--- config.mk ---
export PLATFORM = asap7
export DESIGN_NAME = rr_arb2_flat
export DESIGN_NICKNAME = d
export VERILOG_FILES = /design/src/rtl/rr_arb2_if.sv /design/src/rtl/rr_arb2.sv /design/src/flat_wrapper.sv
export SDC_FILE = /design/constraint.sdc
export NUM_CORES = 1
export LEC_CHECK = 0
export BUFFER_PORTS_ARGS = -buffer_cell BUFx2_ASAP7_75t_R
export CAP_MARGIN = 20
export CORE_AREA = 1 1 5.1 5.3
export CORNER = BC
export CTS_CLUSTER_SIZE = 30
export DETAILED_ROUTE_END_ITERATION = 8
export DIE_AREA = 0 0 6.1 6.3
export PLACE_DENSITY = 0.39
export SYNTH_ARGS = -nofsm -noshare
export SYNTH_HDL_FRONTEND = slang
export SYNTH_SLANG_ARGS = --single-unit
--- constraint.sdc ---
# times in ps, capacitances in fF
create_clock -name clk -period 300 [get_ports clk]
set_input_delay 60 -clock clk [delete_from_list [all_inputs] [get_ports clk]]
set_output_delay 60 -clock clk [all_outputs]
set_load 1 [all_outputs]
--- src/rtl/rr_arb2_if.sv ---
// Request/grant bundle between two requesters and the rr_arb2 arbiter.
// The master side drives requests; the slave side (the arbiter) drives grants and mux select.
interface rr_arb2_if;
    logic req_a;
    logic req_b;
    logic gnt_a;
    logic gnt_b;
    logic sel;
    logic busy;
    logic sw;

    modport master (
        output req_a, req_b,
        input  gnt_a, gnt_b, sel, busy, sw
    );

    modport slave (
        input  req_a, req_b,
        output gnt_a, gnt_b, sel, busy, sw
    );
endinterface

--- src/rtl/rr_arb2.sv ---
// Two-way round-robin arbiter with registered grants, mux select and switch pulse.
// Define RR_ARB2_BURST_LIMIT_EN to compile in the BURST_MAX consecutive-grant limiter.
module rr_arb2 #(
    parameter int unsigned BURST_MAX = 4
) (
    input logic       clk,
    input logic       rst,
    rr_arb2_if.slave  bus
);

    if (BURST_MAX < 1 || BURST_MAX > 255) begin : g_bad_burst_max
        $error("rr_arb2: BURST_MAX must be in 1..255");
    end

    typedef enum logic [1:0] {
        StIdle = 2'd0,
        StGntA = 2'd1,
        StGntB = 2'd2
    } state_e;

    state_e state_q, state_d;
    logic   sel_q, sel_d;
    logic   sw_q, sw_d;
    logic   last_q, last_d;  // 0: A granted last, 1: B granted last
    logic   enter;
    logic   limit_hit;

`ifdef RR_ARB2_BURST_LIMIT_EN
    logic [7:0] cnt_q, cnt_d;

    assign limit_hit = (cnt_q == 8'(BURST_MAX));

    always_comb begin
        cnt_d = cnt_q;
        if (enter) begin
            cnt_d = 8'd1;
        end else if (state_q != StIdle && state_d == state_q && !limit_hit) begin
            cnt_d = cnt_q + 8'd1;
        end
    end

    always_ff @(posedge clk) begin
        if (rst) begin
            cnt_q <= 8'd0;
        end else begin
            cnt_q <= cnt_d;
        end
    end
`else
    assign limit_hit = 1'b0;
`endif

    always_comb begin
        state_d = state_q;
        unique case (state_q)
            StIdle: begin
                if (bus.req_a && bus.req_b) begin
                    state_d = last_q ? StGntA : StGntB;
                end else if (bus.req_a) begin
                    state_d = StGntA;
                end else if (bus.req_b) begin
                    state_d = StGntB;
                end
            end
            StGntA: begin
                if (bus.req_a) begin
                    if (limit_hit && bus.req_b) state_d = StGntB;
                end else if (bus.req_b) begin
                    state_d = StGntB;
                end else begin
                    state_d = StIdle;
                end
            end
            StGntB: begin
                if (bus.req_b) begin
                    if (limit_hit && bus.req_a) state_d = StGntA;
                end else if (bus.req_a) begin
                    state_d = StGntA;
                end else begin
                    state_d = StIdle;
                end
            end
            default: state_d = StIdle;
        endcase
    end

    // Any entry into a grant state, from idle or from the other grant.
    assign enter = (state_d != StIdle) && (state_d != state_q);

    always_comb begin
        sel_d  = sel_q;
        last_d = last_q;
        sw_d   = enter;
        if (state_d == StGntA) sel_d = 1'b0;
        if (state_d == StGntB) sel_d = 1'b1;
        if (enter) last_d = (state_d == StGntB);
    end

    always_ff @(posedge clk) begin
        if (rst) begin
            state_q <= StIdle;
            sel_q   <= 1'b0;
            sw_q    <= 1'b0;
            last_q  <= 1'b1;
        end else begin
            state_q <= state_d;
            sel_q   <= sel_d;
            sw_q    <= sw_d;
            last_q  <= last_d;
        end
    end

    assign bus.gnt_a = (state_q == StGntA);
    assign bus.gnt_b = (state_q == StGntB);
    assign bus.sel   = sel_q;
    assign bus.busy  = (state_q == StGntA) || (state_q == StGntB);
    assign bus.sw    = sw_q;

endmodule

--- src/flat_wrapper.sv ---
// flat-port wrapper written by rule: the top's interface ports become plain ports
module rr_arb2_flat 
#(
    parameter int unsigned BURST_MAX = 4
)
  (clk, rst, bus_req_a, bus_req_b, bus_gnt_a, bus_gnt_b, bus_sel, bus_busy, bus_sw);
  rr_arb2_if bus_i ();
  input logic clk;
  input logic rst;
  input wire logic [$bits(bus_i.req_a)-1:0] bus_req_a;
  input wire logic [$bits(bus_i.req_b)-1:0] bus_req_b;
  output wire logic [$bits(bus_i.gnt_a)-1:0] bus_gnt_a;
  output wire logic [$bits(bus_i.gnt_b)-1:0] bus_gnt_b;
  output wire logic [$bits(bus_i.sel)-1:0] bus_sel;
  output wire logic [$bits(bus_i.busy)-1:0] bus_busy;
  output wire logic [$bits(bus_i.sw)-1:0] bus_sw;
  assign bus_i.req_a = bus_req_a;
  assign bus_i.req_b = bus_req_b;
  assign bus_gnt_a = bus_i.gnt_a;
  assign bus_gnt_b = bus_i.gnt_b;
  assign bus_sel = bus_i.sel;
  assign bus_busy = bus_i.busy;
  assign bus_sw = bus_i.sw;
  rr_arb2 #(.BURST_MAX(BURST_MAX)) u_core (.clk(clk), .rst(rst), .bus(bus_i));
endmodule
==> qor.yml, run 1 <==
status: "finished clean"
fmax_mhz: 5060
cts_num_sinks: 5
fin_skew_ps: 1.19
power_switching_uw: 19.6
finalWeightedCongestion: 0.461
maxCapViolations: 0
clock_path_buffers: 2
synthXorXnorAreaFrac: 0
ys_warn_count: 1
vias: 282
end_kind: "output port"
worstPathRequired_ps: 240
drt_wl_total_um: 65
drt_iter0_drc: 0
vias_per_cell: 3.92
pwr-share-seq: 0.416
numPortBuffers: 8
grt_max_degree: 7
drc: 0
layout_min_cycle_time_ps: 198
finalSetupViolCount: 0
critPathMaxFanout: 6
p_leak_uw: 0.00281
synth-seq-cells: 5
postCtsSetupRepairBufs: 0
drt_first_pass_iters: 1
syn2layout_area_growth_pct: 48.6
cts-buffers-inserted: 3
hold_violations: 0
syn_nets: 34
pre_cts_ws_ps: 130
die_w_um: 6.10
hold_class: "in2reg"
synth_compound_area_frac: 0.255
rsz0062_at_grt: "false"
hpwl_um: 55
yosys.area_share.simple: 0.243
setup_tns_ps: 0
cts_tree: "done"
rows: 15
drive_gt1_frac: 0.476
grt_remaining_overflow: 0
ctsResizeCount: 0
min_period_over_period: 0.659
grt_pass1_vias: 295
ios: 9
r2r.worst_path.cells: 3
m2_length_um: 24
die_h_um: 6.30
synth.avg_cell_area_sq_um: 0.120
ys_seq_area_frac: 0.405
cp.arrival_ps: 138
setup_slack_ps: 102
slew_viol_final: 0
netlist_area_sq_um: 3.60
holdBufCountCts: 0
grt_usage: 0.0250
wl_per_cell_um: 0.903
slew_headroom: 0.880
min_path_cells: 2
cts_root_buffer: "BUFx2"
final_antenna_net_count: 0
dieArea_sq_um: 38.4
p_sw_frac: 0.267
dr_wl_m3_um: 26
yosys.cell_types.count: 16
synth_comb_area_leader: "compound AO/OA/AOI/OAI gates"
layout.nets: 47
combinationalPowerShare: 0.198
worst_slew_pin_slew_ps: 38.4
power_density_mw_per_mm2: 13700
cp-start-kind: "flip-flop"
p_clk_frac: 0.386
htree_levels: 1
internal_power_uw: 53.7
antenna_cells: 0
initial_core_util: 0.220
synthAdderAreaFrac: 0
core_area_sq_um: 16.4
crit_type: "reg2out"
synth_cells: 30
dr_wl_m4_um: 8
insertion_delay_ps: 26
clk_pin_slew_ps: 10
grt_pass1_wl_um: 111
irDropWorstVdd_uv: 1650
n_fill_cell: 103
reg2reg_slack_ps: 175
whs_ps: 47.7
-- layer usage --
metal / vias to the layer above / global-route usage / share of wire
M1: 121 / - / -
M2: 137 / 0.0451 / 0.37
M3: 15 / 0.0350 / 0.40
M4: 9 / 0.0161 / 0.12
M5: 0 / 0.0316 / 0.092
M6: 0 / 0 / 0
M7: - / 0 / 0
-- path summary, 6_finish.rpt --
path / from / to
setup / recovery: u_core.state_q[0] / bus_busy
hold / removal: rst / u_core.last_q
setup reg to reg: u_core.state_q[0] / u_core.bus.sel
hold reg to reg: u_core.bus.sel / u_core.bus.sel
-- cells in the mapped netlist --
cell type / count / area [sq um]
OAI21x1: 1 / 0.117
INVx1: 6 / 0.262
INVx4: 1 / 0.0875
OA211x2: 2 / 0.233
DFFHQNx1: 5 / 1.46
AO22x1: 1 / 0.131
NAND2x1: 2 / 0.175
OR2x2: 1 / 0.0875
AND3x1: 2 / 0.175
NOR2x1: 2 / 0.175
AO21x2: 1 / 0.102
AO21x1: 1 / 0.0875
AOI22x1: 1 / 0.146
OR3x1: 1 / 0.0875
AND2x2: 2 / 0.175
OA21x2: 1 / 0.102
-- power by group through the flow --
stage,combinational (uW),sequential [uW],clock (uW)
CTS,14.7,30.6,28.5
global route,15.3,30.7,30.0
detailed placement,14.7,31.2,0
global placement,14.7,31.1,0
finish,14.5,30.5,28.3
floorplan,9.70,30.9,0
-- layout by cell type, fill, tap and decap left out --
master    instances
NOR2x1            2
OA211x2           2
BUFx2            12
AO21x2            1
AOI22x1           1
OR3x1             1
INVx1             6
AO21x1            1
OA21x2            1
AO22x1            1
DFFHQNx1          5
AND2x2            2
INVx4             1
AND3x1            2
NAND2x1           2
OAI21x1           1
OR2x2             1
-- state kept, by name (all words and copies together) (netlist names) --
register and cells:
u_core.last_q 1, u_core.state_q 2, u_core.bus.sel 1, u_core.bus.sw 1
-- kinds of logic (layout without fill, tap and decap cells) --
kind of cell	count (synthesis)	after routing
buffers and inverters	7	19
AOI/OAI and AO/OA	8	8
DFF	5	5
and+or+nand+nor	10	10
-- worst max-delay path, cell delays in order (launching register included) --
cell and delay (ps):
DFFHQNx1 50, INVx1 15, AND2x2 18, OR2x2 16, BUFx2 13
-- metrics by stage --
| stage | instance area (sq um) | total power (uW) | instances | utilization |
|---|---|---|---|---|
| 6_report | 5.35 | 73.3 | 72 | 0.326 |
| 5_1_grt | 5.35 | 76.0 | 72 | 0.326 |
| 4_1_cts | 5.35 | 73.8 | 72 | 0.326 |
| 3_5_place_dp | 5.06 | 45.9 | 68 | 0.308 |
| 3_3_place_gp | 5.06 | 45.8 | 68 | 0.308 |
| 2_1_floorplan | 3.60 | 40.6 | 30 | - |
-- area by class of cell --
cell class	count	area, sq um	share of cell area
Inverter	7	0.350	0.0654
Sequential cell	5	1.46	0.272
Clock buffer	4	0.292	0.0545
Tap cell	30	0.875	0.163
Timing Repair Buffer	8	0.583	0.109
Multi-Input combinational cell	18	1.79	0.335
No activity file was read; power rests on OpenSTA's default activity.
==> run 2, diff against run 1 <==
clock period = 200 ps   (was 300 ps; I/O delays follow)
==> run 2 against run 1 <==
Effect of this change: clock skew is 0.30 ps lower; global-route usage decreased by 0.12 points; utilization unchanged; sequential power rose by 50%; combinational power up 50%; flip-flop and latch count unchanged; critical path depth unchanged; clock-buffer cell count unchanged; critical endpoint unchanged; largest power group unchanged.
==> qor.yml, run 2 (same netlist as run 1, synthesis figures left out) <==
vias_per_cell: 3.92  # unchanged
cp_slowest_stage_delay_ps: 50  # about the same
final_antenna_net_count: 0  # unchanged
r2r-start: "u_core.state_q[0]"
initial_core_util: 0.220  # unchanged
p_leak_uw: 0.00281  # unchanged
crit_slowest_cell: "DFFHQNx1"
n_fill_cell: 102  # -0.97%
min_period_over_period: 0.891
layout.nets: 47  # unchanged
irDropWorstVdd_uv: 2250  # +37%
grt_max_degree: 7  # unchanged
numPortBuffers: 8  # unchanged
hold_violations: 0  # unchanged
end_kind: "output port"
grt_pass1_vias: 285  # -3.4%
hold_class: "in2reg"
drc: 0  # unchanged
regMostFlops: "u_core.state_q"
grt_remaining_overflow: 0  # unchanged
rsz0062_at_grt: "false"
hpwl_um: 50.6  # -8.0%
fmax_mhz: 5610
drive_gt1_frac: 0.476  # unchanged
drt_first_pass_iters: 1  # unchanged
holdBufCountCts: 0  # unchanged
dieArea_sq_um: 38.4  # unchanged
status: "finished clean"
worstPathRequired_ps: 160  # -80 ps
fin_skew_ps: 0.887  # -0.304 ps
worst_slew_pin_slew_ps: 38.8  # +0.456 ps
cp-start-kind: "flip-flop"
layout_min_cycle_time_ps: 178
syn2layout_area_growth_pct: 48.6  # unchanged
insertion_delay_ps: 26  # about the same
slew_headroom: 0.879  # -0.00142
rows: 15  # unchanged
cts-buffers-inserted: 3  # unchanged
htree_levels: 1  # unchanged
power_density_mw_per_mm2: 20400  # +49%
placed_cells_incl_taps: 68  # unchanged
ctsResizeCount: 0  # unchanged
drt_iter0_drc: 0  # unchanged
cts_num_sinks: 5  # unchanged
multi_input_area_sq_um: 1.79  # unchanged
regArea_sq_um: 1.46  # unchanged
drt_wl_total_um: 62  # -4.6%
critPathMaxFanout: 6  # unchanged
slew_viol_final: 0  # unchanged
cp-startpoint: "u_core.state_q[0]"
clk_pin_slew_ps: 9  # about the same
cts_root_buffer: "BUFx2"
postCtsSetupRepairBufs: 0  # unchanged
mostFrequentLayoutCells: "BUFx2, INVx1, DFFHQNx1"
antenna_cells: 0  # unchanged
cts_tree: "done"
finalSetupViolCount: 0  # unchanged
grt_usage: 0.0239  # -0.00116
min_from: "rst"
cp.arrival_ps: 138  # about the same
vias: 282  # unchanged
die_h_um: 6.30  # unchanged
core_area_sq_um: 16.4  # unchanged
final_common_cell: "BUFx2"
ios: 9  # unchanged
wl_per_cell_um: 0.861  # -4.6%
maxCapViolations: 0  # unchanged
largest_reg_flops: 2  # unchanged
crit_type: "reg2out"
setup_tns_ps: 0  # unchanged
finalWeightedCongestion: 0.460  # -0.15%
cp_cell_sequence: "INVx1, AND2x2, OR2x2, BUFx2"
clock_path_buffers: 2  # unchanged
instances_no_fill: 72  # unchanged
grt_pass1_wl_um: 104  # -6.3%
die_w_um: 6.10  # unchanged
-- run 2: through the flow --
step / area (sq um) / hold slack (ps) / power [uW] / utilization / setup WS (ps)
CTS: 5.35 / 28.1 / 111 / 0.326 / 20.8
floorplan: 3.60 / 39.5 / 60.9 / - / 66.7
global placement: 5.06 / 53.1 / 68.8 / 0.308 / 50.6
finish: 5.35 / 28.3 / 109 / 0.326 / 21.8
global route: 5.35 / 27.4 / 113 / 0.326 / 16.7
detailed placement: 5.06 / 53.3 / 68.6 / 0.308 / 50.3
-- run 2: final timing paths --
kind                         end  slack (ps)  cells past startpoint
hold / removal     u_core.last_q          28                      2
setup / recovery        bus_busy          22                      4
setup reg to reg  u_core.bus.sel          74                      3
hold reg to reg   u_core.bus.sel          54                      2
-- run 2: critical path, delay by kind of cell, from the launching register on --
kind                   cells  cell delay (ps)
flip-flops                 1               50
AND/OR/NAND/NOR            2               34
buffers and inverters      2               28
-- run 2: layout make-up --
type                    count  area share
multi-input cells          18       0.335
clock buffers               4      0.0545
inverters                   7      0.0654
well taps                  30       0.163
repair buffers              8       0.109
flip-flops and latches      5       0.272
-- run 2: power breakdown --
| group | internal, uW | switching [uW] | total, uW |
|---|---|---|---|
| Combinational | 12.3 | 9.36 | 21.7 |
| Sequential | 42.1 | 3.84 | 45.9 |
| Clock | 26.2 | 15.6 | 41.8 |
| Total | 80.6 | 28.8 | 109 |
-- run 2: metal layers --
layer	global-route usage	wire, um	up-vias
M1	-	-	121
M2	0.0430	27	136
M3	0.0325	22	16
M4	0.0172	6	9
M5	0.0294	5	0
M6	0	0	0
M7	0	0	-
==> run 3, diff against run 2 <==
ABC_AREA = 1   (was not set)
CELL_PAD_IN_SITES_DETAIL_PLACEMENT = 0   (was not set)
CELL_PAD_IN_SITES_GLOBAL_PLACEMENT = 1   (was not set)
PLACE_DENSITY = 0.57   (was 0.39)
SLEW_MARGIN = 0   (was not set)
==> run 3 against run 2 <==
Effect of this change: global-route usage up 0.080 points; sequential power up 14%; critical endpoint is now bus_gnt_b; clock-buffer cell count unchanged; fmax down 0.73%; critical path depth down 1; clock power about the same; utilization up 4.4 points; final cell count up 8.3%; worst hold slack worse by 6.8 ps; die area unchanged; largest power group unchanged; sequential share of layout area down 3.3 points; highest routed layer unchanged.
==> qor.yml, run 3 <==
insertion_delay_ps: 26  # about the same
initial_core_util: 0.282  # +0.0622
rsz0062_at_grt: "false"
rows: 15  # unchanged
hold_class: "in2reg"
synth_cells: 38  # +27%
p_leak_uw: 0.00314  # +12%
synthXorXnorAreaFrac: 0.0726  # +0.0726
hpwl_um: 57.1  # +13%
clk_pin_slew_ps: 9  # about the same
clock_path_buffers: 2  # unchanged
yosys.cell_types.count: 13  # -3
grt_pass1_wl_um: 112  # +7.7%
synth_compound_area_frac: 0.221  # -0.0342
cp_cell_sequence: "INVx1, AND2x2, BUFx2"
slew_viol_final: 0  # unchanged
die_w_um: 6.10  # unchanged
synth.most_common_cell: "INVx1"
numPortBuffers: 8  # unchanged
fin_skew_ps: 1.11  # +0.225 ps
cts_num_sinks: 5  # unchanged
n_fill_cell: 90  # -12%
holdBufCountCts: 0  # unchanged
yosys.area_share.simple: 0.252  # +0.00945
multi_input_area_sq_um: 2.52  # +41%
regArea_sq_um: 1.46  # unchanged
status: "finished clean"
yosys-top-cells-count: "INVx1, DFFHQNx1, OAI21x1"
layout_min_cycle_time_ps: 180  # +1.31 ps
synth_top_area_cell: "DFFHQNx1"
fmax_mhz: 5570  # -0.73%
cp_slowest_stage_delay_ps: 57  # +7 ps
vias: 297  # +5.3%
crit_type: "reg2out"
layout.nets: 53  # +13%
end_kind: "output port"
finalWeightedCongestion: 0.458  # -0.37%
grt_max_degree: 7  # unchanged
die_h_um: 6.30  # unchanged
slew_headroom: 0.836  # -0.0431
worst_slew_pin_slew_ps: 52.6  # +13.8 ps
postCtsSetupRepairBufs: 0  # unchanged
worstPathRequired_ps: 160  # about the same
cp-startpoint: "u_core.state_q[1]"
drt_first_pass_iters: 2  # +1
synth.avg_cell_area_sq_um: 0.122  # +1.3%
critPathMaxFanout: 6  # unchanged
regMostFlops: "u_core.state_q"
power_density_mw_per_mm2: 23200  # +14%
synthAdderAreaFrac: 0  # unchanged
mostFrequentLayoutCells: "BUFx2, INVx1, OAI21x1, DFFHQNx1, NOR2x1"
cp.arrival_ps: 140  # about the same
setup_tns_ps: 0  # unchanged
cts_tree: "done"
grt_remaining_overflow: 0  # unchanged
crit_slowest_cell: "DFFHQNx1"
grt_usage: 0.0246  # +0.000798
dieArea_sq_um: 38.4  # unchanged
whs_ps: 21.5  # -6.76 ps
synth_area_leaders: "DFFHQNx1, OAI21x1, AOI21x1"
cp-start-kind: "flip-flop"
syn2layout_area_growth_pct: 31.5
final_common_cell: "BUFx2"
grt_pass1_vias: 307  # +7.7%
drt_wl_total_um: 61  # -1.6%
ios: 9  # unchanged
cts-buffers-inserted: 3  # unchanged
synth-async-reset-ratio: 0  # unchanged
netlist_area_sq_um: 4.62  # +28%
min_period_over_period: 0.898  # +0.00655
synth-seq-cells: 5  # unchanged
drive_gt1_frac: 0.375  # -0.101
path_buf_inv: 2  # unchanged
ctsResizeCount: 0  # unchanged
r2r-start: "u_core.state_q[0]"
vias_per_cell: 3.81  # -2.8%
synth_flop_cell: "DFFHQNx1"
ys_warn_count: 1  # unchanged
synth_comb_area_leader: "simple AND/OR/NAND/NOR gates"
wl_per_cell_um: 0.782  # -9.2%
drc: 0  # unchanged
htree_levels: 1  # unchanged
critPathTopFamily: "flip-flops"
synth_top_area_frac: 0.315  # -0.0894
finalSetupViolCount: 0  # unchanged
maxCapViolations: 0  # unchanged
ys_seq_area_frac: 0.315  # -0.0894
min_from: "rst"
final_antenna_net_count: 0  # unchanged
core_area_sq_um: 16.4  # unchanged
hold_violations: 0  # unchanged
irDropWorstVdd_uv: 2470  # +10%
antenna_cells: 0  # unchanged
largest_reg_flops: 2  # unchanged
cts_root_buffer: "BUFx2"
syn_nets: 42  # +24%
drt_iter0_drc: 3  # +3
## run 3: cell count changes after synthesis, moves of 2 or more
| cell | delta |
|---|---|
| NAND2x2 | +2 |
| AOI21x1 | +3 |
| OAI21x1 | +4 |
| OA211x2 | -2 |
| AND3x1 | -2 |
| INVx1 | +2 |
| BUFx6f | +2 |
| NOR2x1 | +2 |
## run 3: final timing paths
path               endpoint  cells past startpoint  slack [ps]
max               bus_gnt_b                      3          20
min           u_core.bus.sw                      2          22
max reg2reg   u_core.last_q                      5          54
min reg2reg  u_core.bus.sel                      3          48
## run 3: kinds of logic after synthesis
group / count (synthesis)
AOI/OAI and AO/OA: 9
xor gates and xnor gates: 2
buffers and inverters: 10
DFF: 5
and+or+nand+nor: 12
## run 3: per-stage QoR
step                      setup slack, ps   util  instances  total power (uW)  area [sq um]
after floorplan                      64.4      -         38              94.5          4.62
after global placement               48.9  0.353         74               101          5.79
after detailed placement             48.6  0.353         74               101          5.79
after CTS                            19.4  0.371         78               142          6.08
after global routing                 15.4  0.371         78               146          6.08
final                                20.5  0.371         78               141          6.08
## run 3: where the power goes
group	switching [uW]	internal (uW)
sequential	5.56	46.8
combinational	25.3	21.6
clock	15.7	26.2
## run 3: metal layers
metal	track usage	vias to the layer above	wire, um	part of all wire
M4	0.0241	6	8	0.13
M6	0	0	0	0
M5	0.0207	0	4	0.066
M1	-	130	-	-
M2	0.0422	146	21	0.34
M7	0	-	0	0
M3	0.0382	15	27	0.44
## run 3: area by class of cell
type / count / share of cell area
clock buffer: 4 / 0.0480
inverter: 8 / 0.0576
sequential: 5 / 0.240
timing repair buffer: 8 / 0.0959
tap: 30 / 0.144
multi-input combinational: 23 / 0.415
